The PDK used here is ASAP7 with modified .lib files: the timing, capacitance and power values were changed, while the .lef, .gds and wire RC files are unchanged. All results below are for the modified .lib, and differ from what the original PDK gives.

[src/rtl/soc_sram_arb_pkg.sv]
// Shared types and helpers for the
// single-port SRAM Wishbone arbiter.
package soc_sram_arb_pkg;

  typedef enum logic [1:0] {
    ST_IDLE = 2'd0,
    ST_ADDR = 2'd1,
    ST_DATA = 2'd2
  } sram_arb_state_t;

  localparam logic [2:0] CTI_CLASSIC = 3'b000;
  localparam logic [2:0] CTI_INCR    = 3'b010;
  localparam logic [2:0] CTI_EOB     = 3'b111;

  localparam logic [1:0] BTE_LINEAR = 2'b00;
  localparam logic [1:0] BTE_WRAP4  = 2'b01;
  localparam logic [1:0] BTE_WRAP8  = 2'b10;
  localparam logic [1:0] BTE_WRAP16 = 2'b11;

  // Next word address of a burst; wrap
  // bursts only advance the low bits.
  function automatic logic [63:0] burst_next_addr(
    input logic [63:0] addr,
    input logic [1:0]  bte
  );
    logic [63:0] inc;
    logic [63:0] res;
    inc = addr + 64'd1;
    case (bte)
      BTE_WRAP4:  res = {addr[63:2], inc[1:0]};
      BTE_WRAP8:  res = {addr[63:3], inc[2:0]};
      BTE_WRAP16: res = {addr[63:4], inc[3:0]};
      default:    res = inc;
    endcase
    return res;
  endfunction

endpackage

[src/rtl/soc_sram_rr_arbiter.sv]
// Round-robin request picker: first
// requester at or after rr_last+1.
module soc_sram_rr_arbiter #(
  parameter int PORTS = 2,
  localparam int IW = $clog2(PORTS)
) (
  input  logic [PORTS-1:0] req_i,
  input  logic [IW-1:0]    rr_last_i,
  output logic [PORTS-1:0] gnt_oh_o,
  output logic [IW-1:0]    gnt_idx_o
);

  logic [IW-1:0] cand;
  logic          found;

  // Scan ports in rotating priority order.
  always_comb begin
    gnt_oh_o  = '0;
    gnt_idx_o = '0;
    cand      = '0;
    found     = 1'b0;
    for (int unsigned i = 1; i <= PORTS; i++) begin
      cand = IW'((32'(rr_last_i) + i) % 32'(PORTS));
      if (!found && req_i[cand]) begin
        found          = 1'b1;
        gnt_oh_o[cand] = 1'b1;
        gnt_idx_o      = cand;
      end
    end
  end

endmodule

[src/rtl/soc_sram_sp_arbiter.sv]
// Wishbone B3 multi-port front end for one
// single-port 1-cycle-latency SRAM macro.
module soc_sram_sp_arbiter
  import soc_sram_arb_pkg::*;
#(
  parameter int AW = 32,
  parameter int DW = 32,
  parameter int MEM_SIZE_BYTE = 32768,
  parameter int PORTS = 2,
  localparam int SW = DW / 8,
  localparam int WORD_AW = AW - (SW >> 1),
  localparam int MEM_SIZE_WORDS = MEM_SIZE_BYTE / SW
) (
  input  logic                         clk,
  input  logic                         rst,
  input  logic [PORTS-1:0][AW-1:0]     wb_adr_i,
  input  logic [PORTS-1:0][DW-1:0]     wb_dat_i,
  input  logic [PORTS-1:0][SW-1:0]     wb_sel_i,
  input  logic [PORTS-1:0]             wb_we_i,
  input  logic [PORTS-1:0]             wb_cyc_i,
  input  logic [PORTS-1:0]             wb_stb_i,
  input  logic [PORTS-1:0][2:0]        wb_cti_i,
  input  logic [PORTS-1:0][1:0]        wb_bte_i,
  output logic [PORTS-1:0][DW-1:0]     wb_dat_o,
  output logic [PORTS-1:0]             wb_ack_o,
  output logic [PORTS-1:0]             wb_err_o,
  output logic                         sram_ce,
  output logic                         sram_we,
  output logic                         sram_oe,
  output logic [WORD_AW-1:0]           sram_waddr,
  output logic [DW-1:0]                sram_din,
  output logic [SW-1:0]                sram_sel,
  input  logic [DW-1:0]                sram_dout
);

  localparam int OFF = $clog2(SW);
  localparam int IW  = $clog2(PORTS);

  sram_arb_state_t state_q, state_d;
  logic [IW-1:0]   grant_q, grant_d;
  logic [IW-1:0]   rr_last_q, rr_last_d;
  logic            burst_q, burst_d;
  logic            err_q, err_d;
  logic [WORD_AW-1:0] baddr_q, baddr_d;

  logic [PORTS-1:0] req;
  logic [PORTS-1:0] arb_oh;
  logic [IW-1:0]    arb_idx;

  logic               g_cyc, g_stb, g_we;
  logic [2:0]         g_cti;
  logic [1:0]         g_bte;
  logic [AW-1:0]      g_adr;
  logic [DW-1:0]      g_dat;
  logic [SW-1:0]      g_sel;
  logic [WORD_AW-1:0] g_word, nxt_word;
  logic               g_ok, nxt_ok;

  assign req   = wb_cyc_i & wb_stb_i;
  assign g_cyc = wb_cyc_i[grant_q];
  assign g_stb = wb_stb_i[grant_q];
  assign g_we  = wb_we_i[grant_q];
  assign g_cti = wb_cti_i[grant_q];
  assign g_bte = wb_bte_i[grant_q];
  assign g_adr = wb_adr_i[grant_q];
  assign g_dat = wb_dat_i[grant_q];
  assign g_sel = wb_sel_i[grant_q];

  assign g_word   = WORD_AW'(g_adr >> OFF);
  assign nxt_word = WORD_AW'(burst_next_addr(64'(baddr_q), g_bte));
  assign g_ok     = AW'(g_word) < AW'(MEM_SIZE_WORDS);
  assign nxt_ok   = AW'(nxt_word) < AW'(MEM_SIZE_WORDS);

  assign wb_dat_o = {PORTS{sram_dout}};

  soc_sram_rr_arbiter #(
    .PORTS(PORTS)
  ) u_arb (
    .req_i     (req),
    .rr_last_i (rr_last_q),
    .gnt_oh_o  (arb_oh),
    .gnt_idx_o (arb_idx)
  );

  // State register with synchronous reset.
  always_ff @(posedge clk) begin
    if (rst) begin
      state_q   <= ST_IDLE;
      grant_q   <= '0;
      rr_last_q <= IW'(PORTS - 1);
      burst_q   <= 1'b0;
      err_q     <= 1'b0;
      baddr_q   <= '0;
    end else begin
      state_q   <= state_d;
      grant_q   <= grant_d;
      rr_last_q <= rr_last_d;
      burst_q   <= burst_d;
      err_q     <= err_d;
      baddr_q   <= baddr_d;
    end
  end

  // Next state, SRAM strobes and bus termination.
  always_comb begin
    state_d    = state_q;
    grant_d    = grant_q;
    rr_last_d  = rr_last_q;
    burst_d    = burst_q;
    err_d      = err_q;
    baddr_d    = baddr_q;
    sram_ce    = 1'b0;
    sram_we    = 1'b0;
    sram_oe    = 1'b0;
    sram_waddr = '0;
    sram_din   = '0;
    sram_sel   = '0;
    wb_ack_o   = '0;
    wb_err_o   = '0;
    unique case (state_q)
      ST_IDLE: begin
        if (|arb_oh) begin
          grant_d = arb_idx;
          state_d = ST_ADDR;
        end
      end
      ST_ADDR: begin
        if (!g_cyc) begin
          state_d   = ST_IDLE;
          rr_last_d = grant_q;
        end else if (g_stb) begin
          if (g_ok) begin
            sram_ce    = 1'b1;
            sram_we    = g_we;
            sram_oe    = !g_we;
            sram_waddr = g_word;
            sram_din   = g_dat;
            sram_sel   = g_sel;
          end
          err_d   = !g_ok;
          burst_d = !g_we && (g_cti == CTI_INCR);
          baddr_d = g_word;
          state_d = ST_DATA;
        end
      end
      ST_DATA: begin
        wb_ack_o[grant_q] = !err_q;
        wb_err_o[grant_q] = err_q;
        if (burst_q && g_cyc && g_stb && (g_cti != CTI_EOB)) begin
          if (nxt_ok) begin
            sram_ce    = 1'b1;
            sram_oe    = 1'b1;
            sram_waddr = nxt_word;
            sram_sel   = g_sel;
          end
          baddr_d = nxt_word;
          err_d   = !nxt_ok;
        end else if (g_cyc) begin
          state_d = ST_ADDR;
        end else begin
          state_d   = ST_IDLE;
          rr_last_d = grant_q;
        end
      end
      default: state_d = ST_IDLE;
    endcase
  end

endmodule

[config.mk]
export PLATFORM = asap7
export DESIGN_NAME = soc_sram_sp_arbiter
export DESIGN_NICKNAME = d
export VERILOG_FILES = /design/src/rtl/soc_sram_arb_pkg.sv /design/src/rtl/soc_sram_rr_arbiter.sv /design/src/rtl/soc_sram_sp_arbiter.sv
export SDC_FILE = /design/constraint.sdc
export NUM_CORES = 1
export LEC_CHECK = 0
export BUFFER_PORTS_ARGS = -buffer_cell BUFx2_ASAP7_75t_R
export CAP_MARGIN = 0
export CORE_MARGIN = 2
export CORE_UTILIZATION = 50
export CORNER = TC
export CTS_BUF_LIST = BUFx4_ASAP7_75t_R BUFx8_ASAP7_75t_R BUFx16f_ASAP7_75t_R
export CTS_CLUSTER_DIAMETER = 5
export DETAILED_ROUTE_END_ITERATION = 10
export GPL_TIMING_DRIVEN = 0
export PLACE_DENSITY = 0.89
export SLEW_MARGIN = 20
export SYNTH_ARGS = -nofsm -noshare
export SYNTH_HDL_FRONTEND = slang
export SYNTH_SLANG_ARGS = --single-unit
export TC_NLDM_LIB_FILES = /design/modified/asap7sc7p5t_AO_RVT_TT_nldm_211120.lib /design/modified/asap7sc7p5t_INVBUF_RVT_TT_nldm_220122.lib /design/modified/asap7sc7p5t_OA_RVT_TT_nldm_211120.lib /design/modified/asap7sc7p5t_SIMPLE_RVT_TT_nldm_211120.lib /design/modified/asap7sc7p5t_SEQ_RVT_TT_nldm_220123.lib
[constraint.sdc]
# times in ps, capacitances in fF
create_clock -name clk -period 1570 [get_ports clk]
set_clock_uncertainty 10 [all_clocks]
set_input_delay 157 -clock clk [delete_from_list [all_inputs] [get_ports clk]]
set_output_delay 157 -clock clk [all_outputs]
set_load 1 [all_outputs]
[asap7_excerpts/config.mk]
# Excerpt of asap7/config.mk
# A value set with ?= is a default, which the design's own settings replace.
export DONT_USE_CELLS          = *x1p*_ASAP7* *xp*_ASAP7*
export DONT_USE_CELLS          += SDF* ICG*
export MIN_ROUTING_LAYER       ?= M2
export MIN_CLK_ROUTING_LAYER   ?= M4
export MAX_ROUTING_LAYER       ?= M7
[asap7_excerpts/tech.lef]
# Excerpt of asap7/lef/asap7_tech_1x_201209.lef
LAYER M2
  TYPE ROUTING ;
  DIRECTION HORIZONTAL ;
  WIDTH 0.018 ;
  PITCH 0.045 0.036 ;
END M2
LAYER M3
  TYPE ROUTING ;
  DIRECTION VERTICAL ;
  PITCH 0.036 ;
  WIDTH 0.018 ;
END M3
LAYER M4
  TYPE ROUTING ;
  DIRECTION HORIZONTAL ;
  PITCH 0.048 ;
  WIDTH 0.024 ;
END M4
LAYER M5
  TYPE ROUTING ;
  DIRECTION VERTICAL ;
  PITCH 0.048 ;
  WIDTH 0.024 ;
END M5
LAYER M6
  TYPE ROUTING ;
  DIRECTION HORIZONTAL ;
  PITCH 0.064 ;
  WIDTH 0.032 ;
END M6
LAYER M7
  TYPE ROUTING ;
  DIRECTION VERTICAL ;
  PITCH 0.064 ;
  WIDTH 0.032 ;
  TYPE ROUTING ;
  DIRECTION VERTICAL ;
END M7
# Excerpt of asap7/lef/asap7sc7p5t_28_R_1x_220121a.lef
SITE asap7sc7p5t
  CLASS CORE ;
  SIZE 0.054 BY 0.270 ;
END asap7sc7p5t
[asap7_excerpts/setRC.tcl]
# Excerpt of asap7/setRC.tcl
# kohm/um and fF/um, for estimates until the routed wires are extracted.
set_layer_rc -layer M2 -resistance 4.62311E-02 -capacitance 1.84542E-01
set_layer_rc -layer M3 -resistance 3.63251E-02 -capacitance 1.53955E-01
set_layer_rc -layer M4 -resistance 2.03083E-02 -capacitance 1.89434E-01
set_layer_rc -layer M5 -resistance 1.93005E-02 -capacitance 1.71593E-01
set_layer_rc -layer M6 -resistance 1.18619E-02 -capacitance 1.76146E-01
set_layer_rc -layer M7 -resistance 1.25311E-02 -capacitance 1.47030E-01
set_wire_rc -signal -resistance 3.23151E-02 -capacitance 1.73323E-01
set_wire_rc -clock -resistance 5.13971E-02 -capacitance 1.44549E-01
[asap7_excerpts/modified/cells.lib]
/* modified .lib (not the original values) */
/* An excerpt, not the whole library; the values are the modified ones that the flow read. Cells:
   for some kinds of gate, the type with the most instances after synthesis (run 1). It also covers
   part of the worst setup path after synthesis (run 1). Some of that path's arcs have their delay
   table, with only the index points near the path's slews and loads. Of an arc's conditions, only
   those that set its delay on the path are kept. Further tables are examples, with their first few
   index points only. Units and nominal conditions, the same in each file, are given once.
   Everything else is left out. */
/* /design/modified/asap7sc7p5t_AO_RVT_TT_nldm_211120.lib (modified) */
library (asap7sc7p5t_AO_RVT_TT_nldm_211120) {
  delay_model : table_lookup;
  capacitive_load_unit (1,ff);
  leakage_power_unit : "1pW";
  time_unit : "1ps";
  voltage_unit : "1V";
  nom_voltage : 0.7;
  lu_table_template (delay_template_7x7_x1) {
    variable_1 : input_net_transition;
    variable_2 : total_output_net_capacitance;
  }
  cell (AO21x1_ASAP7_75t_R) {
    area : 0.08748;
    leakage_power () {
      value : 42.4665;
    }
    pin (Y) {
      direction : output;
      function : "(A1 * A2) + (B)";
      max_capacitance : 46.08;
    }
    pin (A1) {
      direction : input;
      capacitance : 0.422579;
    }
    pin (A2) {
      direction : input;
      capacitance : 0.433215;
    }
    pin (B) {
      direction : input;
      capacitance : 0.43376;
    }
  }
  cell (AOI22x1_ASAP7_75t_R) {
    area : 0.1458;
    pin (Y) {
      direction : output;
      function : "(!A1 * !B1) + (!A1 * !B2) + (!A2 * !B1) + (!A2 * !B2)";
      max_capacitance : 46.08;
      timing () {
        related_pin : "A1";
        timing_sense : negative_unate;
        timing_type : combinational;
        when : "(A2 * !B1 * B2)";
        cell_rise (delay_template_7x7_x1) {
          index_1 ("10, 20, 40, 80");
          index_2 ("0.72, 1.44, 2.88");
          values ( \
            "21.0087, 25.396, 34.2698", \
            "26.1575, 30.576, 39.5009", \
            "34.1837, 39.8925, 49.8233", \
            "44.9533, 52.4987, 66.0551" \
          );
        }
      }
    }
    pin (A1) {
      direction : input;
      capacitance : 0.81415;
    }
    pin (A2) {
      direction : input;
      capacitance : 0.916157;
    }
    pin (B1) {
      direction : input;
      capacitance : 0.742866;
    }
    pin (B2) {
      direction : input;
      capacitance : 0.852226;
    }
  }
}
/* /design/modified/asap7sc7p5t_INVBUF_RVT_TT_nldm_220122.lib (modified) */
library (asap7sc7p5t_INVBUF_RVT_TT_nldm_211120) {
  lu_table_template (delay_template_7x7_x1) {
    variable_1 : input_net_transition;
    variable_2 : total_output_net_capacitance;
  }
  power_lut_template (power_template_7x7_x1) {
    variable_1 : input_transition_time;
    variable_2 : total_output_net_capacitance;
  }
  cell (BUFx2_ASAP7_75t_R) {
    area : 0.0729;
    leakage_power () {
      value : 68.213;
    }
    pin (Y) {
      direction : output;
      function : "A";
      max_capacitance : 92.16;
      internal_power () {
        related_pin : "A";
        rise_power (power_template_7x7_x1) {
          index_1 ("5, 10, 20");
          index_2 ("1.44, 2.88");
          values ( \
            "0.154676, 0.162073", \
            "0.151432, 0.158214", \
            "0.144679, 0.149009" \
          );
        }
      }
    }
    pin (A) {
      direction : input;
      capacitance : 0.443452;
    }
  }
  cell (BUFx6f_ASAP7_75t_R) {
    area : 0.1458;
    pin (Y) {
      direction : output;
      function : "A";
      max_capacitance : 184.32;
      timing () {
        related_pin : "A";
        timing_sense : positive_unate;
        timing_type : combinational;
        cell_fall (delay_template_7x7_x1) {
          index_1 ("10, 20, 40");
          index_2 ("2.88, 5.76, 11.52");
          values ( \
            "33.2493, 37.4801, 44.5628", \
            "39.9696, 44.1403, 51.2238", \
            "51.2746, 55.6523, 62.9819" \
          );
        }
      }
    }
    pin (A) {
      direction : input;
      capacitance : 0.998382;
    }
  }
  cell (INVx1_ASAP7_75t_R) {
    area : 0.04374;
    leakage_power () {
      value : 20.4635;
    }
    pin (Y) {
      direction : output;
      function : "!A";
      max_capacitance : 46.08;
      timing () {
        related_pin : "A";
        timing_sense : negative_unate;
        timing_type : combinational;
        cell_rise (delay_template_7x7_x1) {
          index_1 ("5, 10, 20");
          index_2 ("0.72, 1.44");
          values ( \
            "10.1535, 14.4666", \
            "12.7881, 17.0754", \
            "17.042, 22.4448" \
          );
        }
      }
    }
    pin (A) {
      direction : input;
      capacitance : 0.526939;
    }
  }
}
/* /design/modified/asap7sc7p5t_OA_RVT_TT_nldm_211120.lib (modified) */
library (asap7sc7p5t_OA_RVT_TT_nldm_211120) {
  lu_table_template (delay_template_7x7_x1) {
    variable_1 : input_net_transition;
    variable_2 : total_output_net_capacitance;
  }
  cell (OA211x2_ASAP7_75t_R) {
    area : 0.11664;
    leakage_power () {
      value : 98.2365;
    }
    pin (Y) {
      direction : output;
      function : "(A1 * B * C) + (A2 * B * C)";
      max_capacitance : 92.16;
    }
    pin (A1) {
      direction : input;
      capacitance : 0.42464;
    }
    pin (A2) {
      direction : input;
      capacitance : 0.44971;
    }
    pin (B) {
      direction : input;
      capacitance : 0.342616;
    }
    pin (C) {
      direction : input;
      capacitance : 0.351875;
    }
  }
  cell (OA21x2_ASAP7_75t_R) {
    area : 0.10206;
    pin (Y) {
      direction : output;
      function : "(A1 * B) + (A2 * B)";
      max_capacitance : 92.16;
      timing () {
        related_pin : "A2";
        timing_sense : positive_unate;
        timing_type : combinational;
        cell_fall (delay_template_7x7_x1) {
          index_1 ("5, 10, 20");
          index_2 ("1.44, 2.88");
          values ( \
            "43.6993, 50.0533", \
            "46.2076, 52.5822", \
            "52.0047, 58.3769" \
          );
        }
      }
    }
    pin (A1) {
      direction : input;
      capacitance : 0.482575;
    }
    pin (A2) {
      direction : input;
      capacitance : 0.508855;
    }
    pin (B) {
      direction : input;
      capacitance : 0.498209;
    }
  }
}
/* /design/modified/asap7sc7p5t_SIMPLE_RVT_TT_nldm_211120.lib (modified) */
library (asap7sc7p5t_SIMPLE_RVT_TT_nldm_211120) {
  lu_table_template (delay_template_7x7_x1) {
    variable_1 : input_net_transition;
    variable_2 : total_output_net_capacitance;
  }
  power_lut_template (power_template_7x7_x1) {
    variable_1 : input_transition_time;
    variable_2 : total_output_net_capacitance;
  }
  cell (AND2x2_ASAP7_75t_R) {
    area : 0.08748;
    leakage_power () {
      value : 65.9058;
    }
    pin (Y) {
      direction : output;
      function : "(A * B)";
      max_capacitance : 92.16;
      internal_power () {
        related_pin : "B";
        rise_power (power_template_7x7_x1) {
          index_1 ("5, 10");
          index_2 ("1.44, 2.88, 5.76");
          values ( \
            "0.203113, 0.212308, 0.221724", \
            "0.199189, 0.208284, 0.217915" \
          );
        }
      }
    }
    pin (A) {
      direction : input;
      capacitance : 0.483326;
    }
    pin (B) {
      direction : input;
      capacitance : 0.526322;
    }
  }
  cell (AND5x2_ASAP7_75t_R) {
    area : 0.2916;
    pin (Y) {
      direction : output;
      function : "(A * B * C * D * E)";
      max_capacitance : 368.64;
      timing () {
        related_pin : "A";
        timing_sense : positive_unate;
        timing_type : combinational;
        cell_rise (delay_template_7x7_x1) {
          index_1 ("10, 20, 40");
          index_2 ("5.76, 11.52, 23.04");
          values ( \
            "67.0264, 88.0235, 126.037", \
            "71.0906, 92.0843, 130.099", \
            "79.4302, 100.425, 138.49" \
          );
        }
      }
    }
    pin (A) {
      direction : input;
      capacitance : 0.997415;
    }
    pin (B) {
      direction : input;
      capacitance : 0.948971;
    }
    pin (C) {
      direction : input;
      capacitance : 0.977818;
    }
    pin (D) {
      direction : input;
      capacitance : 0.947618;
    }
    pin (E) {
      direction : input;
      capacitance : 0.934934;
    }
  }
  cell (NAND2x1_ASAP7_75t_R) {
    area : 0.08748;
    leakage_power () {
      value : 35.5818;
    }
    pin (Y) {
      direction : output;
      function : "(!A) + (!B)";
      max_capacitance : 46.08;
      timing () {
        related_pin : "A";
        timing_sense : negative_unate;
        timing_type : combinational;
        cell_rise (delay_template_7x7_x1) {
          index_1 ("5, 10");
          index_2 ("0.72, 1.44, 2.88");
          values ( \
            "17.8486, 22.947, 32.8912", \
            "20.7991, 26.0649, 35.9759" \
          );
        }
      }
    }
    pin (A) {
      direction : input;
      capacitance : 0.732735;
    }
    pin (B) {
      direction : input;
      capacitance : 0.732845;
    }
  }
  cell (NOR2x1_ASAP7_75t_R) {
    area : 0.08748;
    leakage_power () {
      value : 61.5471;
    }
    pin (Y) {
      direction : output;
      function : "(!A * !B)";
      max_capacitance : 46.08;
      timing () {
        related_pin : "A";
        timing_sense : negative_unate;
        timing_type : combinational;
        cell_rise (delay_template_7x7_x1) {
          index_1 ("5, 10");
          index_2 ("0.72, 1.44");
          values ( \
            "14.0542, 18.3027", \
            "16.3311, 20.6131" \
          );
        }
      }
    }
    pin (A) {
      direction : input;
      capacitance : 0.831129;
    }
    pin (B) {
      direction : input;
      capacitance : 0.844259;
    }
  }
  cell (OR3x1_ASAP7_75t_R) {
    area : 0.08748;
    leakage_power () {
      value : 67.1748;
    }
    pin (Y) {
      direction : output;
      function : "(A) + (B) + (C)";
      max_capacitance : 46.08;
      timing () {
        related_pin : "A";
        timing_sense : positive_unate;
        timing_type : combinational;
        cell_fall (delay_template_7x7_x1) {
          index_1 ("20, 40");
          index_2 ("1.44, 2.88");
          values ( \
            "48.8671, 57.5603", \
            "57.0304, 65.8176" \
          );
        }
      }
    }
    pin (A) {
      direction : input;
      capacitance : 0.496868;
    }
    pin (B) {
      direction : input;
      capacitance : 0.464572;
    }
    pin (C) {
      direction : input;
      capacitance : 0.464812;
    }
  }
  cell (TIELOx1_ASAP7_75t_R) {
    area : 0.04374;
    leakage_power () {
      value : 0.844351;
    }
    pin (L) {
      direction : output;
      function : "0";
    }
  }
  cell (XNOR2x2_ASAP7_75t_R) {
    area : 0.16038;
    leakage_power () {
      value : 89.8841;
    }
    pin (Y) {
      direction : output;
      function : "(A * B) + (!A * !B)";
      max_capacitance : 92.16;
      timing () {
        related_pin : "A";
        timing_sense : positive_unate;
        timing_type : combinational;
        when : "B";
        cell_rise (delay_template_7x7_x1) {
          index_1 ("5, 10");
          index_2 ("1.44, 2.88, 5.76");
          values ( \
            "23.9082, 27.943, 34.8722", \
            "25.1688, 29.2031, 36.1336" \
          );
        }
      }
    }
    pin (A) {
      direction : input;
      capacitance : 0.972655;
    }
    pin (B) {
      direction : input;
      capacitance : 0.940348;
    }
  }
}
/* /design/modified/asap7sc7p5t_SEQ_RVT_TT_nldm_220123.lib (modified) */
library (asap7sc7p5t_SEQ_RVT_TT_nldm_220123) {
  lu_table_template (delay_template_7x7) {
    variable_1 : input_net_transition;
    variable_2 : total_output_net_capacitance;
  }
  power_lut_template (passive_power_template_7x1) {
    variable_1 : input_transition_time;
  }
  cell (DFFHQNx1_ASAP7_75t_R) {
    area : 0.2916;
    leakage_power () {
      value : 107.976;
    }
    pin (QN) {
      direction : output;
      function : "IQN";
      max_capacitance : 46.08;
      timing () {
        related_pin : "CLK";
        timing_sense : non_unate;
        timing_type : rising_edge;
        cell_rise (delay_template_7x7) {
          index_1 ("5, 10, 20");
          index_2 ("0.72, 1.44");
          values ( \
            "86.7384, 95.7532", \
            "89.9309, 98.9559", \
            "95.9588, 104.986" \
          );
        }
      }
    }
    pin (CLK) {
      direction : input;
      capacitance : 0.507968;
      internal_power () {
        when : "(!D * !QN)";
        fall_power (passive_power_template_7x1) {
          index_1 ("5, 10, 20");
          values ( \
            "0.516453, 0.513365, 0.508055" \
          );
        }
      }
    }
    pin (D) {
      direction : input;
      capacitance : 0.59794;
    }
    ff (IQN,IQNN) {
      clocked_on : "CLK";
      next_state : "!D";
    }
  }
}
Results with the modified .lib:
**The excerpt's cells in the synthesized netlist (run 1)**

Instances and area:

| cell | number | area (um^2) |
|---|---|---|
| BUFx2 | 148 | 10.789 |
| AND2x2 | 120 | 10.498 |
| AO21x1 | 101 | 8.835 |
| DFFHQNx1 | 36 | 10.498 |
| NAND2x1 | 32 | 2.799 |
| INVx1 | 24 | 1.050 |
| OA211x2 | 21 | 2.449 |
| OR3x1 | 21 | 1.837 |
| OA21x2 | 18 | 1.837 |
| NOR2x1 | 14 | 1.225 |
| XNOR2x2 | 12 | 1.925 |
| BUFx6f | 7 | 1.021 |
| AND5x2 | 2 | 0.583 |
| AOI22x1 | 2 | 0.292 |
| TIELOx1 | 1 | 0.044 |
| types not in the excerpt (19) | 120 | 14.099 |
| total | 679 | 69.780 |

**Cell delays on the worst setup path before layout (run 1)**

Ideal clock, no wire load.

- Kind: input to output
- Input arrival: 157.0 ps

Arcs:

| cell | pins | edges | slew at the input (ps) | fanout | load capacitance (fF) | cell delay (ps) |
|---|---|---|---|---|---|---|
| OR2x2 | A -> Y | fall -> fall | 0.0 | 1 | 0.51 | 28.9 |
| OA21x2 | A2 -> Y | fall -> fall | 11.9 | 1 | 0.83 | 44.6 |
| BUFx4f | A -> Y | fall -> fall | 17.6 | 8 | 4.55 | 44.8 |
| OR3x1 | A -> Y | fall -> fall | 23.3 | 2 | 1.52 | 50.7 |
| BUFx6f | A -> Y | fall -> fall | 25.8 | 10 | 6.48 | 48.4 |
| OR3x2 | C -> Y | fall -> fall | 23.4 | 4 | 2.90 | 63.3 |
| AOI22x1 | A1 -> Y | fall -> rise | 30.4 | 1 | 0.95 | 32.0 |
| AND5x2 | B -> Y | rise -> rise | 41.8 | 6 | 2.89 | 74.9 |
| AND5x2 | A -> Y | rise -> rise | 37.2 | 6 | 2.76 | 67.3 |
| BUFx6f | A -> Y | rise -> rise | 36.6 | 10 | 5.23 | 48.6 |
| AO22x2 | B2 -> Y | rise -> rise | 24.2 | 1 | 1.00 | 40.6 |
| BUFx6f | A -> Y | rise -> rise | 17.6 | 1 | 1.00 | 32.6 |

- Data arrival time: 733.7 ps
- Data required time: 1,403.0 ps
- Path slack: 669.3 ps

Results with the modified .lib:
==> run summary, run 1 <==
The post-detailed-routing wire length came out at 2530 µm. In this run, post-CTS repair resized a total of 0 instances. The clock transition at the registers of the reported paths is 46 ps.

For the worst-skew pair, the clock arrives at the later sink with an insertion delay of 114 ps. Critical setup path kind: register to output pin. The run finished with clean final reports. For this configuration, the core starts out at a cell density of 51.3%.

Dividing total power by cell area gives a power density of 832 nW/µm². The share of cells above drive strength 1 is 64.4%, and the final setup violation count is 0. The signal on the critical path passes through OR4x1, OR4x1, OR3x1, BUFx6f, OR3x2, AOI22x1, AND5x2, AND5x2, BUFx6f, AO22x2, BUFx6f, BUFx2. The run gives 3660 µm as the first-pass GRT wire length. TritonCTS built the clock tree.

The sum of overflow across all layers after global routing is 0, and the area of the multi-input gates is 46.2 µm². STA classifies the critical path startpoint as a register. The number of different library cells used by synthesis comes to 34. Buffers placed on the I/O ports in this run total 268. The area occupied by registers is 10.5 µm². Setup repair after global routing left no endpoint under its margin.

By area the synthesized netlist is led by BUFx2_ASAP7_75t_R (15%), AND2x2_ASAP7_75t_R (15%), DFFHQNx1_ASAP7_75t_R (15%), AO21x1_ASAP7_75t_R (13%), NAND2x1_ASAP7_75t_R (4.0%). Path type of the worst min-delay path: input pin to register. The I/O pin count was 323.

For the number of global-route vias before repair, the log shows 6488. Headroom to the max-slew limit came out at 60.0%. Dividing the detail-routed wire length by the instance count gives 2.40 µm. The delay of the slowest cell on the worst path works out to 143 ps. The kind of cell adding the most delay to the critical path was simple AND/OR/NAND/NOR gates. For the share of the core filled with cells in the final layout, the log shows 68.5%. The largest area contributor in the synthesized netlist is BUFx2_ASAP7_75t_R. The tools report the CTS buffer count as 5. The clock root buffer is BUFx4_ASAP7_75t_R. Along the worst path, the maximum fanout reaches 10. The static power due to leakage was 45.4 nW; the sequential fraction of the synthesis area was 15.0%.

The total of warnings raised by yosys came out at 1. Global routing used 22.8% of the available M2 tracks. Counting every sink on the clock net gives 36. The slowest stage of the critical path is the DFFHQNx1_ASAP7_75t_R cell.

The first routing iteration left 116 violations. The required time at the worst-slack endpoint was 1403 ps; the number of register bits inferred by synthesis was 36. The width of the die is 15.8 µm, and the area share of the leading cell type in the synthesized netlist is 15.5%.

The count of H-tree levels built during CTS is 2. In this run the mean area of a mapped cell was 0.103 µm². Entering global routing, the biggest net connects 12 pins. The critical path capture point type was an output pin. The tools report the count of inserted antenna diode cells as 0. The vias per cell is 6.81. Global routing used 11.7% of the available tracks. The number of nets with antenna violations after routing was 0.

The transition time at the pin with the least slew margin is 128 ps. For the DRC violations left, the log shows 0. The run gives 69.8 µm² as the synthesized area. The maximum vdd ir drop was 0.000377 V; the final hold violation count was 0. The filler cell count was 830; the last weighted congestion value of the routability-driven placer was 0.615. In this run the core area contains 43 standard-cell rows. In the finished design, the share of the clock period the worst path needs comes to 72.8%. Summing all non-filler instances in the final layout gives an area of 93.2 µm². In this run the deepest clock path goes through 2 buffers. The area of the die was 250 µm². The routing usage on M4 is 6.76%, and the final total negative setup slack is 0 ps.

The via count was 7196; the detailed placement HPWL was 2190 µm. The area growth from synthesis to layout is 33.6%. The routing layer with the top usage in global route was M2. STA puts the critical path data arrival time at 976 ps. After technology mapping, the gate count stands at 679.

Once the clock tree was built, the setup fixing pass inserted 0 buffers. For the total count of max-transition violations in the final report, the log shows 0. Among the stages of the critical path, the cell type that occurs most often is BUFx6f_ASAP7_75t_R.

Together, buffers and inverters on the worst path number 4. The quantity of hold-fixing buffers added after cts was 0; the total iterations of the first detailed-routing run was 6. The tools report the maximum clock frequency as 875 MHz.

The die is 15.8 µm tall. The core region area is 136 µm², and the routing usage on M3 is 21.7%. The minimum period implied by the final worst setup slack was 1143 ps.

In this run the cell area measured after placement is 92.5 µm². In the final design database the tool counted 1156 nets. The tool flagged a number of max-cap violations equal to 0.
-- per-stage QoR --
stage	power [mW]	hold slack, ps	setup slack [ps]	std cells
after detailed placement	0.0622	106	548	1049
final	0.0776	77.4	427	1057
after global placement	0.0619	106	551	1049
after global routing	0.0804	69.9	405	1057
after CTS	0.0776	74.2	434	1057
after floorplan	0.0511	100	669	695
-- report_power, final --
part	leakage (nW)	switching (mW)	internal [mW]	total (mW)
registers	3.73	0.00102	0.0256	0.0267
logic	41.3	0.0142	0.0204	0.0345
clock network	0.380	0.0105	0.00594	0.0164
-- layout make-up --
cell class	instances	share of cell area (%)
multi-input cells	461	49.5
repair buffers	268	21.0
plain buffers	157	12.9
flip-flops and latches	36	11.3
well taps	86	2.69
inverters	24	1.13
tie cells	17	0.797
clock buffers	5	0.547
clock inverters	3	0.219
-- worst register-to-register path, stage by stage, from the launching register on --
cell and delay (ps):
DFFHQNx1_ASAP7_75t_R 110, BUFx6f_ASAP7_75t_R 53, INVx1_ASAP7_75t_R 30, BUFx2_ASAP7_75t_R 70, AO21x1_ASAP7_75t_R 49, AND4x1_ASAP7_75t_R 93
AND2x2_ASAP7_75t_R 64, NOR2x1_ASAP7_75t_R 59, BUFx2_ASAP7_75t_R 111, BUFx2_ASAP7_75t_R 97, OAI22x1_ASAP7_75t_R 39, AND2x2_ASAP7_75t_R 49
-- cells in the final DEF, fill, tap and decap left out, types with 5 or more instances in the layout --
cell type             count
AO22x1_ASAP7_75t_R        5
OR3x1_ASAP7_75t_R        21
XNOR2x2_ASAP7_75t_R      12
OR4x1_ASAP7_75t_R        18
TIELOx1_ASAP7_75t_R      17
OA211x2_ASAP7_75t_R      21
AND3x1_ASAP7_75t_R       19
NOR2x1_ASAP7_75t_R       14
AO32x1_ASAP7_75t_R        9
BUFx6f_ASAP7_75t_R        7
NAND2x1_ASAP7_75t_R      32
INVx1_ASAP7_75t_R        24
AOI211x1_ASAP7_75t_R      8
BUFx4_ASAP7_75t_R         5
AND2x2_ASAP7_75t_R      120
OAI21x1_ASAP7_75t_R       9
AND4x1_ASAP7_75t_R        6
AO21x1_ASAP7_75t_R      101
OA21x2_ASAP7_75t_R       18
AOI21x1_ASAP7_75t_R      13
BUFx2_ASAP7_75t_R       416
DFFHQNx1_ASAP7_75t_R     36
OR2x2_ASAP7_75t_R         9
-- cells in the mapped netlist --
cell type,n
NOR2x1_ASAP7_75t_R,14
AND2x2_ASAP7_75t_R,120
BUFx4f_ASAP7_75t_R,1
OR4x1_ASAP7_75t_R,18
BUFx3_ASAP7_75t_R,1
OA211x2_ASAP7_75t_R,21
AO21x1_ASAP7_75t_R,101
AO221x1_ASAP7_75t_R,1
AO31x2_ASAP7_75t_R,2
AND5x2_ASAP7_75t_R,2
AOI211x1_ASAP7_75t_R,8
AO22x2_ASAP7_75t_R,4
AOI21x1_ASAP7_75t_R,13
OAI21x1_ASAP7_75t_R,9
OR2x2_ASAP7_75t_R,9
NOR3x1_ASAP7_75t_R,4
OR5x1_ASAP7_75t_R,4
TIELOx1_ASAP7_75t_R,1
BUFx2_ASAP7_75t_R,148
AOI22x1_ASAP7_75t_R,2
OA21x2_ASAP7_75t_R,18
NAND2x1_ASAP7_75t_R,32
OAI22x1_ASAP7_75t_R,3
XOR2x2_ASAP7_75t_R,3
OR3x1_ASAP7_75t_R,21
AND3x1_ASAP7_75t_R,19
OR3x2_ASAP7_75t_R,1
AND4x1_ASAP7_75t_R,6
AO32x1_ASAP7_75t_R,9
XNOR2x2_ASAP7_75t_R,12
BUFx6f_ASAP7_75t_R,7
INVx1_ASAP7_75t_R,24
AO22x1_ASAP7_75t_R,5
DFFHQNx1_ASAP7_75t_R,36
-- state kept, by name (all words and copies together) (netlist names) --
signal     flops
baddr_q       30
state_q        2
burst_q        1
err_q          1
grant_q        1
rr_last_q      1
-- routing by layer --
metal	wire length, µm	share of wire [%]
M6	0	0
M4	431	17
M7	0	0
M2	794	31
M5	263	10
M3	1040	41
-- cell families after synthesis --
logic type / count (synthesis) / share of synthesized area, %
xor+xnor: 15 / 3.45
compound gates: 196 / 29.7
flops: 36 / 15.0
simple gates: 250 / 33.0
buf+inv: 181 / 18.7
other cells: 1 / 0.0627
-- path summary, 6_finish.rpt --
kind | start | endpoint | slack [ps] | cells after the start
worst min register to register | baddr_q[29] | baddr_q[29] | 107 | 1
worst min-delay path | rst | baddr_q[19] | 77 | 2
worst max register to register | grant_q | baddr_q[3] | 714 | 11
worst max-delay path | baddr_q[0] | sram_waddr[3] | 427 | 12
(Power assumes the default switching activity.)
==> run 2: changes to the inputs <==
--- a/config.mk
+++ b/config.mk
@@ -5,16 +5,17 @@
 export SDC_FILE = /design/constraint.sdc
 export NUM_CORES = 1
 export LEC_CHECK = 0
+export ABC_AREA = 1
 export BUFFER_PORTS_ARGS = -buffer_cell BUFx2_ASAP7_75t_R
 export CAP_MARGIN = 0
 export CORE_MARGIN = 2
-export CORE_UTILIZATION = 50
+export CORE_UTILIZATION = 49
 export CORNER = TC
 export CTS_BUF_LIST = BUFx4_ASAP7_75t_R BUFx8_ASAP7_75t_R BUFx16f_ASAP7_75t_R
 export CTS_CLUSTER_DIAMETER = 5
 export DETAILED_ROUTE_END_ITERATION = 10
 export GPL_TIMING_DRIVEN = 0
-export PLACE_DENSITY = 0.89
+export PLACE_DENSITY = 0.84
 export SLEW_MARGIN = 20
 export SYNTH_ARGS = -nofsm -noshare
 export SYNTH_HDL_FRONTEND = slang
==> constraint.sdc (replaced) <==
# times in ps, capacitances in fF
create_clock -name clk -period 1166 [get_ports clk]
set_clock_uncertainty 10 [all_clocks]
set_input_delay 116.6 -clock clk [delete_from_list [all_inputs] [get_ports clk]]
set_output_delay 116.6 -clock clk [all_outputs]
set_load 1 [all_outputs]
Results with the modified .lib:
==> run summary, run 2 <==
The number of register bits inferred by synthesis was 36 (unchanged); the sequential fraction of the synthesis area was 13.2% (was 15.0%). The logs give 2 (unchanged) for the worst-case clock buffer depth and 10.9% (was 11.7%) for the all-layer global routing usage. The run gives 63.3% (was 60.0%) as the worst relative slew slack. The run gives 1 (unchanged) as the total of warnings raised by yosys. The maximum fanout along the worst path works out to 10 (unchanged).

Largest regs: baddr_q x30, state_q x2 (unchanged). The element type at the critical path start was a register (unchanged). The total count of max-transition violations in the final report is 0 (unchanged). The quantity of hold-fixing buffers added after cts is 0 (unchanged). The logs give 46 (was 43) for the row count and 79.7 µm² (was 69.8 µm²) for the synthesized area.

The run finished with clean final reports. The clock latency on the worst-skew pair is 115 ps (was 114 ps), and the share of cells above drive strength 1 is 53.7% (was 64.4%). The CTS buffer count is 5 (unchanged). The via count is 7556 (was 7196), and the transition time at the pin with the least slew margin is 118 ps (was 128 ps). The share of async-settable or async-resettable flops after synthesis came out at 0% (unchanged). Static timing analysis puts the maximum clock frequency at 942 MHz. The number of nets with antenna violations after routing is 0 (unchanged). The path type of the worst min-delay path was input pin to register (unchanged).

For the data arrival time of the worst path, the log shows 935 ps (was 976 ps). The kind of cell adding the most delay to the critical path is simple AND/OR/NAND/NOR gates (unchanged). For the first-pass GRT wire length, the log shows 3860 µm (was 3660 µm). The area growth from synthesis to layout was 29.7% (was 33.6%). For the area of the die, the log shows 281 µm² (was 250 µm²).

The dominant register cell in the synthesized netlist is DFFHQNx1_ASAP7_75t_R (unchanged). The number of distinct library cells after synthesis is 35 (was 34). The sum of buffers and inverters on the critical path was 7 (was 4).

The clock transition at the registers of the reported paths came out at 49 ps (was 46 ps). Vias per cell: 6.47 (was 6.81). The final hold violation count was 0 (unchanged). Critical setup path kind: register to output pin (unchanged). Commonest non-fill, non-tap cells in the layout: BUFx2_ASAP7_75t_R (381), AND2x2_ASAP7_75t_R (109), NOR2x1_ASAP7_75t_R (106), INVx1_ASAP7_75t_R (78), AOI21x1_ASAP7_75t_R (64) (was BUFx2_ASAP7_75t_R (416), AND2x2_ASAP7_75t_R (120), AO21x1_ASAP7_75t_R (101), DFFHQNx1_ASAP7_75t_R (36), NAND2x1_ASAP7_75t_R (32)).

The highest-delay cell along the critical path is DFFHQNx1_ASAP7_75t_R (unchanged). The largest register by flop count is baddr_q (unchanged). The last weighted congestion value of the routability-driven placer is 0.599 (was 0.615). The number of max-cap violations is 0 (unchanged), and the I/O pin count is 323 (unchanged). The average cell area after synthesis was 0.102 µm² (was 0.103 µm²); the DRC violations left was 0 (unchanged). TritonCTS built the clock tree.

The required time at the worst-slack endpoint was 1039 ps (was 1403 ps). For the count of H-tree levels built during CTS, the log shows 2 (unchanged). The width of the die is 16.8 µm (was 15.8 µm). The run gives 0 (unchanged) as the count of cells resized by post-cts repair. The post-detailed-routing wire length came out at 2650 µm (was 2530 µm). The most common cell after layout, fill and taps aside was BUFx2_ASAP7_75t_R (unchanged).

The critical path's most frequent cell is NOR2x2_ASAP7_75t_R (was BUFx6f_ASAP7_75t_R). The logs give 45.8 nW (was 45.4 nW) for the static power due to leakage and 13 (was 12) for the pin count of the biggest net entering global routing. The final total negative setup slack was 0 ps (unchanged).

The detailed placement HPWL is 2370 µm (was 2190 µm), and the area share of the leading cell type in the synthesized netlist is 13.2% (was 15.5%). The number of design-rule violations left by the first detailed-router iteration is 103 (was 116), and the height of the die is 16.8 µm (was 15.8 µm). Setup repair after global routing left no endpoint under its margin. Biggest area contributors in the synthesized netlist: DFFHQNx1_ASAP7_75t_R (13%), AND2x2_ASAP7_75t_R (12%), NOR2x1_ASAP7_75t_R (12%), BUFx2_ASAP7_75t_R (10%), AOI21x1_ASAP7_75t_R (9.4%) (was BUFx2_ASAP7_75t_R (15%), AND2x2_ASAP7_75t_R (15%), DFFHQNx1_ASAP7_75t_R (15%), AO21x1_ASAP7_75t_R (13%), NAND2x1_ASAP7_75t_R (4.0%)).

Total power per unit cell area: 1180 nW/µm² (was 832 nW/µm²). CP Cell Sequence: BUFx6f, INVx8, BUFx12f, NOR2x2, NOR2x2, NOR2x2, NAND2x2, NOR3x1, NAND2x1, XNOR2x2, INVx1, NOR3x1, NAND2x2, NOR2x2, BUFx6f, AOI21x1, INVx2, BUFx2 (was OR4x1, OR4x1, OR3x1, BUFx6f, OR3x2, AOI22x1, AND5x2, AND5x2, BUFx6f, AO22x2, BUFx6f, BUFx2). The flip-flop count of the largest register, all copies and words added was 30 (unchanged).

The minimum period implied by the final worst setup slack works out to 1062 ps. Most common cell in the synthesized netlist: BUFx2_ASAP7_75t_R (unchanged). The detailed-route wire length per cell works out to 2.27 µm (was 2.40 µm). The sum of overflow across all layers after global routing was 0 (unchanged). For the number of global-route vias before repair, the log shows 7005 (was 6488). The worst path uses 91.1% of the clock period. The tools report the post-CTS setup buffer count as 0 (unchanged). Most instantiated cells after synthesis: BUFx2_ASAP7_75t_R (113), AND2x2_ASAP7_75t_R (109), NOR2x1_ASAP7_75t_R (106) (was BUFx2_ASAP7_75t_R (148), AND2x2_ASAP7_75t_R (120), AO21x1_ASAP7_75t_R (101)).

The delay of the slowest cell on the worst path is 114 ps (was 143 ps), and the core region area is 158 µm² (was 136 µm²). Largest area contributor in the synthesized netlist: DFFHQNx1_ASAP7_75t_R (was BUFx2_ASAP7_75t_R). The run gives 1260 (was 1156) as the number of nets in the layout. The logs give 0 (unchanged) for the count of inserted antenna diode cells and 52.1 ps (was 77.4 ps) for the worst hold slack. The clock root buffer was BUFx4_ASAP7_75t_R (unchanged). The critical path capture point type was an output pin (unchanged). The logs give 783 (was 679) for the post-synthesis instance total and 36 (unchanged) for the number of clock sinks seen by CTS.

The initial cell density of the core was 50.6% (was 51.3%). The number of buffer cells added on primary ports was 268 (unchanged). The final setup violation count is 0 (unchanged). The total iterations of the first detailed-routing run was 4 (was 6).

For the maximum vdd ir drop, the log shows 0.000491 V (was 0.000377 V).
run 2: kinds of logic after synthesis:
family,after synthesis,synth area share [%]
AOI/OAI and AO/OA,165,23.4
DFF,36,13.2
and+or+nand+nor,342,40.9
buffers and inverters,212,17.0
xor gates and xnor gates,27,5.43
other,1,0.0549
run 2: stage by stage:
stage	instances	total power [mW]	setup slack (ps)	utilization [%]	area [µm²]
finish	1167	0.122	104	65.6	103
global route	1167	0.126	69.8	65.6	103
CTS	1167	0.122	108	65.6	103
detailed placement	1159	0.100	254	65.1	103
global placement	1159	0.0995	255	65.1	103
floorplan	799	0.0834	364	-	80.4
run 2: area by class of cell:
| type | instances | area [µm²] |
|---|---|---|
| multi-input cells | 534 | 55.6 |
| inverters | 89 | 4.14 |
| repair buffers | 268 | 19.5 |
| plain buffers | 123 | 9.43 |
| clock inverters | 3 | 0.262 |
| clock buffers | 5 | 0.510 |
| fillers | 898 | 54.2 |
| flip-flops and latches | 36 | 10.5 |
| well taps | 92 | 2.68 |
| tie cells | 17 | 0.744 |
run 2: final timing paths:
path              slack [ps]  cells past startpoint            end       start
hold reg to reg           94                      1     baddr_q[1]  baddr_q[1]
setup / recovery         104                     18  sram_waddr[3]     grant_q
setup reg to reg         382                     11     baddr_q[7]     grant_q
hold / removal            52                      4          err_q         rst
run 2: metal layers:
| metal | routed length (µm) | up-vias | part of all wire [%] | track usage [%] |
|---|---|---|---|---|
| M6 | 0 | 0 | 0 | 0 |
| M7 | 0 | - | 0 | 0 |
| M3 | 1060 | 668 | 40 | 19.3 |
| M4 | 440 | 270 | 17 | 6.42 |
| M1 | - | 2976 | - | - |
| M5 | 334 | 0 | 13 | 7.37 |
| M2 | 817 | 3642 | 31 | 20.9 |
run 2: worst register-to-register path, stage by stage, from the launching register on:
cell,delay [ps]
DFFHQNx1_ASAP7_75t_R,115
BUFx6f_ASAP7_75t_R,57
BUFx3_ASAP7_75t_R,69
NOR2x1_ASAP7_75t_R,30
AO21x1_ASAP7_75t_R,45
OR3x1_ASAP7_75t_R,45
AND4x1_ASAP7_75t_R,36
NAND2x1_ASAP7_75t_R,59
AND2x2_ASAP7_75t_R,64
BUFx3_ASAP7_75t_R,63
BUFx2_ASAP7_75t_R,94
OA21x2_ASAP7_75t_R,72
run 2: where the power goes:
group | switching [mW] | internal, mW | total (mW) | leakage [nW]
Clock | 0.0149 | 0.00851 | 0.0234 | 0.421
Combinational | 0.0282 | 0.0315 | 0.0598 | 41.6
Sequential | 0.00269 | 0.0362 | 0.0389 | 3.74
==> run 3: changes to the inputs <==
--- a/config.mk
+++ b/config.mk
@@ -5,11 +5,10 @@
 export SDC_FILE = /design/constraint.sdc
 export NUM_CORES = 1
 export LEC_CHECK = 0
-export ABC_AREA = 1
 export BUFFER_PORTS_ARGS = -buffer_cell BUFx2_ASAP7_75t_R
 export CAP_MARGIN = 0
 export CORE_MARGIN = 2
-export CORE_UTILIZATION = 49
+export CORE_UTILIZATION = 47
 export CORNER = TC
 export CTS_BUF_LIST = BUFx4_ASAP7_75t_R BUFx8_ASAP7_75t_R BUFx16f_ASAP7_75t_R
 export CTS_CLUSTER_DIAMETER = 5
==> constraint.sdc (replaced) <==
# times in ps, capacitances in fF
create_clock -name clk -period 1110 [get_ports clk]
set_clock_uncertainty 10 [all_clocks]
set_input_delay 111 -clock clk [delete_from_list [all_inputs] [get_ports clk]]
set_output_delay 111 -clock clk [all_outputs]
set_load 1 [all_outputs]
Results with the modified .lib:
==> run summary, run 3 (synthesis gave the netlist of run 1 again) <==
The delay of the slowest cell on the worst path is 136 ps (was 114 ps), and the fraction of the cycle the final worst path needs is 97.8%. The M2 global-route usage is 23.0% (was 20.9%), and the height of the die is 16.2 µm (was 16.8 µm). The run gives 114 ps (was 115 ps) as the clock latency on the worst-skew pair.

The maximum fanout along the worst path is 10 (unchanged). Launch instance of the worst min-delay path: rst (unchanged). The detailed-route wire length per cell came out at 2.41 µm (was 2.27 µm). The worst-case clock buffer depth is 2 (unchanged). The power consumption is 0.112 mW (was 0.122 mW), and the post-detailed-placement cell area is 92.6 µm² (was 103 µm²). The routing usage on M3 is 20.2% (was 19.3%), and the CTS buffer count is 5 (unchanged). The tools report the area of the die as 262 µm² (was 281 µm²). Critical setup path kind: register to output pin (unchanged).

The post-detailed-routing wire length came out at 2550 µm (was 2650 µm). The internal reg-to-reg setup slack is 259 ps (was 382 ps). The width of the die is 16.2 µm (was 16.8 µm), and the worst relative slew slack is 61.8% (was 63.3%). The run finished with clean final reports. The area growth from synthesis to layout was 34.2% (was 29.7%). CP Cell Sequence: OR4x1, OR4x1, OR3x1, BUFx6f, OR3x2, AOI22x1, AND5x2, AND5x2, BUFx6f, AO22x2, BUFx6f, BUFx2 (was BUFx6f, INVx8, BUFx12f, NOR2x2, NOR2x2, NOR2x2, NAND2x2, NOR3x1, NAND2x1, XNOR2x2, INVx1, NOR3x1, NAND2x2, NOR2x2, BUFx6f, AOI21x1, INVx2, BUFx2). The total count of max-transition violations in the final report was 0 (unchanged). The tools report the startpoint of the worst register-to-register path as grant_q (unchanged).

The quantity of hold-fixing buffers added after cts was 0 (unchanged). The row count was 44 (was 46). The maximum clock frequency was 921 MHz.

Largest register by flop count: baddr_q (unchanged). The final total negative setup slack is 0 ps (unchanged), and the minimum period implied by the final worst setup slack is 1086 ps. The routing usage on M4 was 6.01% (was 6.42%); the number of nets with antenna violations after routing was 0 (unchanged). The clock root buffer is BUFx4_ASAP7_75t_R (unchanged). The path type of the worst min-delay path is input pin to register (unchanged).

Number of buffer cells added on primary ports: 268 (unchanged). The core region area was 144 µm² (was 158 µm²). The worst hold path endpoint was baddr_q[21] (was err_q). The cell area after layout came out at 93.6 µm² (was 103 µm²). Terminus of the critical flop-to-flop path: baddr_q[4] (was baddr_q[7]).

Largest regs: baddr_q x30, state_q x2 (unchanged). The total power per unit cell area works out to 1200 nW/µm² (was 1180 nW/µm²). For the number of design-rule violations left by the first detailed-router iteration, the log shows 126 (was 103).

Share of cells above drive strength 1: 64.4% (was 53.7%). The number of global-route vias before repair came out at 6461 (was 7005). The required time at the worst-slack endpoint was 989 ps (was 1039 ps); the count of inserted antenna diode cells was 0 (unchanged). The final hold violation count came out at 0 (unchanged). Data arrival time of the worst path: 965 ps (was 935 ps). The via count was 7134 (was 7556).

The tools report the count of H-tree levels built during CTS as 2 (unchanged). The worst reg-to-reg path cell count works out to 11 (unchanged). The sum of overflow across all layers after global routing is 0 (unchanged), and the total iterations of the first detailed-routing run is 4 (unchanged). The pin count of the biggest net entering global routing was 14 (was 13); the maximum vdd ir drop was 0.000581 V (was 0.000491 V). The I/O pin count was 323 (unchanged). Commonest non-fill, non-tap cells in the layout: BUFx2_ASAP7_75t_R (414), AND2x2_ASAP7_75t_R (120), AO21x1_ASAP7_75t_R (101), DFFHQNx1_ASAP7_75t_R (36), NAND2x1_ASAP7_75t_R (32) (was BUFx2_ASAP7_75t_R (381), AND2x2_ASAP7_75t_R (109), NOR2x1_ASAP7_75t_R (106), INVx1_ASAP7_75t_R (78), AOI21x1_ASAP7_75t_R (64)). The vias per cell is 6.72 (was 6.47), and the transition time at the pin with the least slew margin is 122 ps (was 118 ps). The DRC violations left came out at 0 (unchanged). The detailed placement HPWL is 2200 µm (was 2370 µm).

The final setup violation count was 0 (unchanged). The tools report the first-pass GRT wire length as 3740 µm (was 3860 µm). The routing layer with the top usage in global route was M2 (unchanged). The hold path depth was 2 (was 4). The initial cell density of the core was 48.6% (was 50.6%).

The clock transition at the registers of the reported paths is 52 ps (was 49 ps), and the number of nets in the layout is 1158 (was 1260). The area of the multi-input gates was 46.2 µm² (was 55.6 µm²); the static power due to leakage was 45.8 nW (about the same). The highest-delay cell along the critical path was DFFHQNx1_ASAP7_75t_R (unchanged). The sum of buffers and inverters on the critical path is 4 (was 7).

Setup repair after global routing left no endpoint under its margin. For the last weighted congestion value of the routability-driven placer, the log shows 0.623 (was 0.599). The most common cell after layout, fill and taps aside is BUFx2_ASAP7_75t_R (unchanged). The run gives 36 (unchanged) as the number of clock sinks seen by CTS.

The element type at the critical path start is a register (unchanged). The critical path's most frequent cell is BUFx6f_ASAP7_75t_R (was NOR2x2_ASAP7_75t_R). The flip-flop count of the largest register, all copies and words added came out at 30 (unchanged). The logs give 860 (was 898) for the filler cell count and 10.5 µm² (unchanged) for the area occupied by registers.

TritonCTS built the clock tree. The all-layer global routing usage came out at 11.3% (was 10.9%). Share of the core filled with cells in the final layout: 65.1% (was 65.6%). The critical path capture point type is an output pin (unchanged). The kind of cell adding the most delay to the critical path is simple AND/OR/NAND/NOR gates (unchanged). The number of max-cap violations was 0 (unchanged).
-- run 3: cell count changes in the layout (fill, tap and decap cells not counted), sizes merged, moves of 10 or more --
cell / change
OR4: +15
XOR2: -20
INV: -65
NAND3: -13
AO21: +46
OA211: +18
AND2: +11
NOR2: -98
NAND2: -19
BUF: +36
AOI21: -51
NOR3: -10
-- run 3: worst max path at each step --
stage	cells after the start	start	slack, ps	end
4_1_cts	13	grant_q	24	sram_waddr[0]
5_1_grt	13	grant_q	3	sram_waddr[0]
3_3_place_gp	13	grant_q	161	sram_waddr[0]
6_report	12	baddr_q[3]	24	sram_waddr[3]
3_5_place_dp	13	grant_q	161	sram_waddr[0]
2_1_floorplan	11	baddr_q[0]	261	sram_waddr[2]
-- run 3: worst reg2reg max path, stage by stage (launching register included) --
cell                  delay (ps)
DFFHQNx1_ASAP7_75t_R         112
BUFx6f_ASAP7_75t_R            53
INVx1_ASAP7_75t_R             30
BUFx2_ASAP7_75t_R             71
AO21x1_ASAP7_75t_R            49
AND4x1_ASAP7_75t_R            93
AND2x2_ASAP7_75t_R            62
NOR2x1_ASAP7_75t_R            55
BUFx2_ASAP7_75t_R            109
BUFx2_ASAP7_75t_R             97
OAI22x1_ASAP7_75t_R           39
AND2x2_ASAP7_75t_R            47
-- run 3: per-stage QoR --
| step | std cells | worst slack (ps) | hold slack [ps] |
|---|---|---|---|
| 2_1_floorplan | 695 | 261 | 100 |
| 3_3_place_gp | 1051 | 161 | 106 |
| 3_5_place_dp | 1051 | 161 | 107 |
| 4_1_cts | 1059 | 24.1 | 24.4 |
| 5_1_grt | 1061 | 3.12 | 23.4 |
| 6_report | 1061 | 24.2 | 25.1 |
-- run 3: final cells by class --
| type | instances | share of cell area, % |
|---|---|---|
| flip-flops and latches | 36 | 11.2 |
| well taps | 88 | 2.74 |
| clock buffers | 5 | 0.545 |
| repair buffers | 270 | 21.1 |
| plain buffers | 157 | 12.9 |
| multi-input cells | 461 | 49.3 |
| tie cells | 17 | 0.794 |
| inverters | 24 | 1.12 |
| clock inverters | 3 | 0.343 |
-- run 3: timing repair --
| action | CTS | global route |
|---|---|---|
| setup buffers | 0 | 2 |
| setup endpoints to repair | 0 | 10 |
| resized for setup | 0 | 2 |
| hold endpoints to repair | 0 | 0 |
-- run 3: where the power goes --
group | internal, mW | total, mW | switching [mW]
combinational | 0.0288 | 0.0490 | 0.0201
sequential | 0.0363 | 0.0377 | 0.00139
clock | 0.00951 | 0.0258 | 0.0163
-- run 3: per-layer routing --
layer  up-vias  routed length, µm  part of all wire [%]
M1        2795                  -                     -
M2        3438                831                    33
M3         697               1040                    41
M4         204                427                    17
M5           0                256                    10
M6           0                  0                     0
M7           -                  0                     0
